## src/rtl/counter_forward_mod.sv

```systemverilog
// Up-counter with parallel load, programmable wrap limit and a sticky overflow flag.
// A count step wraps to zero at the limit or at all ones, so the counter never stalls.
module counter_forward_mod #(
    parameter int WORD_WIDTH = 8
) (
    input  logic                  clk_i,
    input  logic                  rst_i,
    input  logic                  en_i,
    input  logic                  action_i,
    input  logic [WORD_WIDTH-1:0] data_i,
    input  logic [WORD_WIDTH-1:0] limit_i,
    input  logic                  limit_we_i,
    input  logic                  ovf_clr_i,
    output logic [WORD_WIDTH-1:0] data_o,
    output logic [WORD_WIDTH-1:0] limit_o,
    output logic                  will_overflow_o,
    output logic                  overflow_o
);

    localparam logic [WORD_WIDTH-1:0] ONE = WORD_WIDTH'(1);

    logic [WORD_WIDTH-1:0] data_q, data_d;
    logic [WORD_WIDTH-1:0] limit_q, limit_d;
    logic                  overflow_q, overflow_d;
    logic                  wrap;
    logic                  count_wrap;

    // The all-ones term lets values loaded above the limit still roll over.
    always_comb begin
        wrap       = (data_q == limit_q) | (&data_q);
        count_wrap = en_i & ~action_i & wrap;
    end

    always_comb begin
        data_d = data_q;
        if (en_i) begin
            if (action_i) begin
                data_d = data_i;
            end else if (wrap) begin
                data_d = '0;
            end else begin
                data_d = data_q + ONE;
            end
        end
    end

    // The new limit only matters from the next cycle; this cycle compares against limit_q.
    always_comb begin
        limit_d = limit_q;
        if (limit_we_i) begin
            limit_d = limit_i;
        end
    end

    // A wrap on the same edge as a clear keeps the flag set.
    always_comb begin
        overflow_d = overflow_q;
        if (count_wrap) begin
            overflow_d = 1'b1;
        end else if (ovf_clr_i) begin
            overflow_d = 1'b0;
        end
    end

    always_ff @(posedge clk_i) begin
        if (rst_i) begin
            data_q     <= '0;
            limit_q    <= '1;
            overflow_q <= 1'b0;
        end else begin
            data_q     <= data_d;
            limit_q    <= limit_d;
            overflow_q <= overflow_d;
        end
    end

    always_comb begin
        data_o          = data_q;
        limit_o         = limit_q;
        will_overflow_o = wrap;
        overflow_o      = overflow_q;
    end

endmodule

```

## config.mk

```make
export PLATFORM = ihp-sg13g2
export DESIGN_NAME = counter_forward_mod
export DESIGN_NICKNAME = d
export VERILOG_FILES = /design/src/rtl/counter_forward_mod.sv
export SDC_FILE = /design/constraint.sdc
export NUM_CORES = 1
export LEC_CHECK = 0
export BUFFER_PORTS_ARGS = -buffer_cell sg13g2_buf_1
export CORE_AREA = 20 20 83 86
export DETAILED_ROUTE_END_ITERATION = 6
export DIE_AREA = 0 0 103 106
export GPL_TIMING_DRIVEN = 0
export MAX_ROUTING_LAYER = Metal4
export PLACE_DENSITY = 0.88
export REMOVE_ABC_BUFFERS = 1
export SLEW_MARGIN = 10
export SYNTH_ARGS = -nofsm -noshare
export SYNTH_HDL_FRONTEND = slang
export SYNTH_SLANG_ARGS = --single-unit
export TNS_END_PERCENT = 50
```

## constraint.sdc

```tcl
create_clock -name clk_i -period 2.9 [get_ports clk_i]
set_clock_uncertainty 0.05 [all_clocks]
set_input_delay 0.435 -clock clk_i [delete_from_list [all_inputs] [get_ports clk_i]]
set_output_delay 0.435 -clock clk_i [all_outputs]
set_load 0.05 [all_outputs]
```

# Word-level counts from Yosys, hierarchy flattened
# Cells that the tools add are included.
[op_classes] order_cmp=0 addsub=1 mux=4 bitwise_logic=4 shift=0 div=0 mul=0 eq_ne=1 n_reduce_logical=2
[op_table] operator="two-way mux 8 bit" n=2
[op_table] operator="adder 8 x 1 -> 8 bit (second input constant)" n=1
[op_table] operator="== test 8 bit" n=1
[op_table] operator="AND reduction 8 bit" n=1
[op_table] operator="bitwise AND 1 bit" n=2
[op_table] operator="two-way mux 1 bit" n=2
[op_table] operator="nonzero test 2 bit" n=1
[op_table] operator="NOT 1 bit" n=1
[op_table] operator="OR 1 bit" n=1
[totals] inputBits=22 mem_count=0 mem_bits_rw=0 ff_bits=17 latch_bits=0 romBits=0

# Depth between registers and ports, before layout
[depth] ltp_word=4 ltp_mapped=5 depth_no_buf=5

# Least setup slack after synthesis
# No wires, ideal clock.
[synth_path] path_type="reg2out" startpoint="reg data_q[2], in the netlist data_o[2]" endpoint="out will_overflow_o" n_path_buf=0 arrival_time_ps=1025 path_slack_ps=1390 path_stages_with_launch=5 cell_sequence="dfrbpq_1 xor2_1 nor4_2 a21oi_1 inv_1"
[synth_via] elab_chain_cells=2 elab_cells_between_ends=3 cone_classes="1 x eq/ne; 1 x bitwise; 1 x reduce/logical"
[synth_rtl] item="start: declaration" line_no="22" text="logic [WORD_WIDTH-1:0] data_q, data_d;"
[synth_rtl] item="start signal: assignment" line_no="71" text="data_q <= data_d;"
[synth_rtl] item="== test 8 bit / AND reduction 8 bit (equally long branches)" line_no="30" text="wrap = (data_q == limit_q) | (&data_q);"
[synth_rtl] item="OR 1 bit *" line_no="30"
[synth_rtl] item="end: declaration" line_no="16" text="output logic will_overflow_o,"
# Mark *: on every way between the ends. The rest lies on a longest branch, timed or not.

# Worst setup path in the final report
# Ends and elaborated chain as after synthesis.

==> out/results.ini <==
[global_routing]
grt-ovfl-total = 0
grt_use_total_pct = 8.20
grt_busiest_layer = Metal2
grt_first_pass_wirelength_um = 6750
grt_max_degree = 9
antenna_found_initial = 0
use_metal3_pct = 8.53
gr-usage-metal4_pct = 0
grt_pass1_vias = 1047
use_metal2_pct = 16.0

[timing]
fmax_mhz = 576
post-route-period-util_pct = 59.8
drv_slew = 0
maxSlewHeadroom_pct = 90.3
rsz0062_at_grt = no
tightest_slew_ns = 0.244
setup_violations = 0
finalCriticalPeriod_ns = 1.74
fin_ws_ns = 1.16
drv_fanout = 0
setup_tns_ns = 0
report.final.hold_viol_count = 0

[clock_tree]
cts_sinks = 17
cts-root-buf = buf_2
cts_hold_buffers = 0
cts_resized = 0
clock_path_buffers = 2
cts_inserted_buffers = 5
worstSkewPairLatency_ns = 0.20
cts_setup_buffers = 0
clkTransAtPathRegs_ns = 0.06
h-tree-depth = 2
cts_tree = done

[power]
intPower_uw = 385
pwr-share-comb_pct = 15.3
ir_drop_mv = 3.15
power_switching_uw = 117
clkPwrFrac_pct = 18.1
p_seq_share_pct = 66.6
sw_frac_of_total_pct = 23.3
leakagePower_uw = 0.0998
powerDensity_nw_per_um2 = 215

[synth]
avgSynthCellArea_um2 = 15.1
synth.distinct_cells = 22
syn_area_um2 = 1840
syn-instance-count = 122
synth_top_area_cell = dfrbpq_1
synthDominantCellAreaShare_pct = 45.3
yosysSeqAreaShare_pct = 45.3
ys.warnings.count = 1
synth_seq_cells = 17
synthTopCellsByArea = dfrbpq_1 (45%), xor2_1 (6.3%), nand2_1 (5.5%)

[critical_path]
crit_path_start_kind = flip-flop
worst_ep_arrival_time_ns = 1.25
endpoint_kind = primary output
crit_type = reg -> out
slowest_delay_ns = 0.28
crit_slowest_cell = dfrbpq_1
crit_fanout = 8
path_cells = xor2_1 -> nor4_2 -> a21oi_1 -> inv_1 -> buf_1
cp.required_ns = 2.41

[layout]
drive_above_1_share_pct = 4.76
instances_no_fill = 189
diodes = 0
area_growth_pct = 26.6
layout.nets = 210
stdcell_area_um2 = 2330
num-fill-cells = 202

[die]
die_width_um = 103
num_rows = 16
taps = 0
initial_core_util_pct = 48.8
dieHeight_um = 106
fp.dieArea_um2 = 10900
io_pins = 40
core_area_um2 = 3770

[drt]
ant_nets = 0
num_vias = 1005
firstDrtPassIters = 4
post_drt_wl_per_cell_um = 22.6
drc = 0
viasPerCell = 5.32
wirelength_um = 4270
drt-initial-drc-count = 115

[status]
run_status = complete, no violations

[placed_design]
numPortBuffers = 39
placed_area_um2 = 2270
dpl_worst_slack_ns = 1.39
post-place-cells = 181
place_congestion = 0.648
dp_hpwl_um = 3490

[hold_path]
hp-class = reg -> reg

[run]
drv_cap = 0

layer usage:
layer   wire (um)  up-vias
Metal1          -      559
Metal3       1940       26
Metal5          0        -
Metal2       2200      420
Metal4        128        0
kinds of logic after synthesis:
logic type                Yosys count  synth area share, %
and+or+nand+nor                    55                 28.0
AOI/OAI and AO/OA                  28                 15.8
xor gates and xnor gates            8                 6.31
other                               1                0.395
buffers and inverters              13                 4.24
DFF                                17                 45.3
worst paths after layout:
path	endpoint	cells after the start	slack, ns	start
setup / recovery	will_overflow_o	5	1.16	data_o[2]$_SDFFE_PP0P_
hold / removal	overflow_o$_SDFFE_PP0P_	2	0.26	overflow_o$_SDFFE_PP0P_
setup reg to reg	data_o[5]$_SDFFE_PP0P_	5	1.64	data_o[3]$_SDFFE_PP0P_
hold reg to reg	overflow_o$_SDFFE_PP0P_	2	0.26	overflow_o$_SDFFE_PP0P_
layout make-up:
| cell class | count | area (um^2) | share of cell area, % |
|---|---|---|---|
| clock inverters | 3 | 16.3 | 0.701 |
| clock buffers | 5 | 45.4 | 1.95 |
| repair buffers | 47 | 341 | 14.6 |
| inverters | 9 | 49.0 | 2.10 |
| tie cells | 17 | 123 | 5.30 |
| flip-flops and latches | 17 | 833 | 35.7 |
| multi-input cells | 91 | 922 | 39.6 |
cells in the final DEF (no fill, tap or decap):
cell,synthesis,final
inv_1,9,12
a22oi_1,8,8
a221oi_1,3,3
and4_2,1,1
nand2b_1,10,10
xor2_1,8,8
o21ai_1,5,5
and3_1,1,1
nor4_1,2,2
nand2_1,14,14
tiehi,1,17
a21oi_2,1,1
nand3_1,10,10
dfrbpq_1,17,17
or3_1,1,1
and2_1,3,3
nand4_1,1,1
nor4_2,2,2
buf_2,0,5
nor2_1,2,2
nor3_1,8,8
a21oi_1,11,11
buf_1,4,47
sequential cells by signal (all words and copies together) (netlist names):
register and cells:
limit_o 8, data_o 8, overflow_o 1
power groups by stage:
stage / combinational, uW / clock [uW] / sequential (uW)
final: 76.5 / 90.8 / 334
after global routing: 83.2 / 105 / 336
after CTS: 76.5 / 94.3 / 334
after detailed placement: 76.1 / 0 / 339
after global placement: 71.1 / 0 / 338
after floorplan: 28.0 / 0 / 358
critical path, delay by kind of cell (launching register included):
family | cells | cell delay [ns]
DFF | 1 | 0.28
and+or+nand+nor | 1 | 0.26
buffers and inverters | 2 | 0.25
AOI/OAI and AO/OA | 1 | 0.15
xor gates and xnor gates | 1 | 0.11
cells in the mapped netlist:
master / count
dfrbpq_1: 17
nor3_1: 8
a221oi_1: 3
tiehi: 1
and4_2: 1
or3_1: 1
o21ai_1: 5
nand2b_1: 10
buf_1: 4
nand3_1: 10
inv_1: 9
nor4_1: 2
and2_1: 3
a21oi_2: 1
a22oi_1: 8
nand4_1: 1
nor4_2: 2
nand2_1: 14
a21oi_1: 11
and3_1: 1
xor2_1: 8
nor2_1: 2
metrics by stage:
step                      total power, uW  utilization (%)  hold WS (ns)
after CTS                             505             61.7         0.273
after floorplan                       386                -         0.368
final                                 502             61.7         0.263
after global placement                409             58.6         0.240
after detailed placement              415             60.1         0.257
after global routing                  523             61.7         0.303
Note: power is estimated with default switching activity, not from simulation.
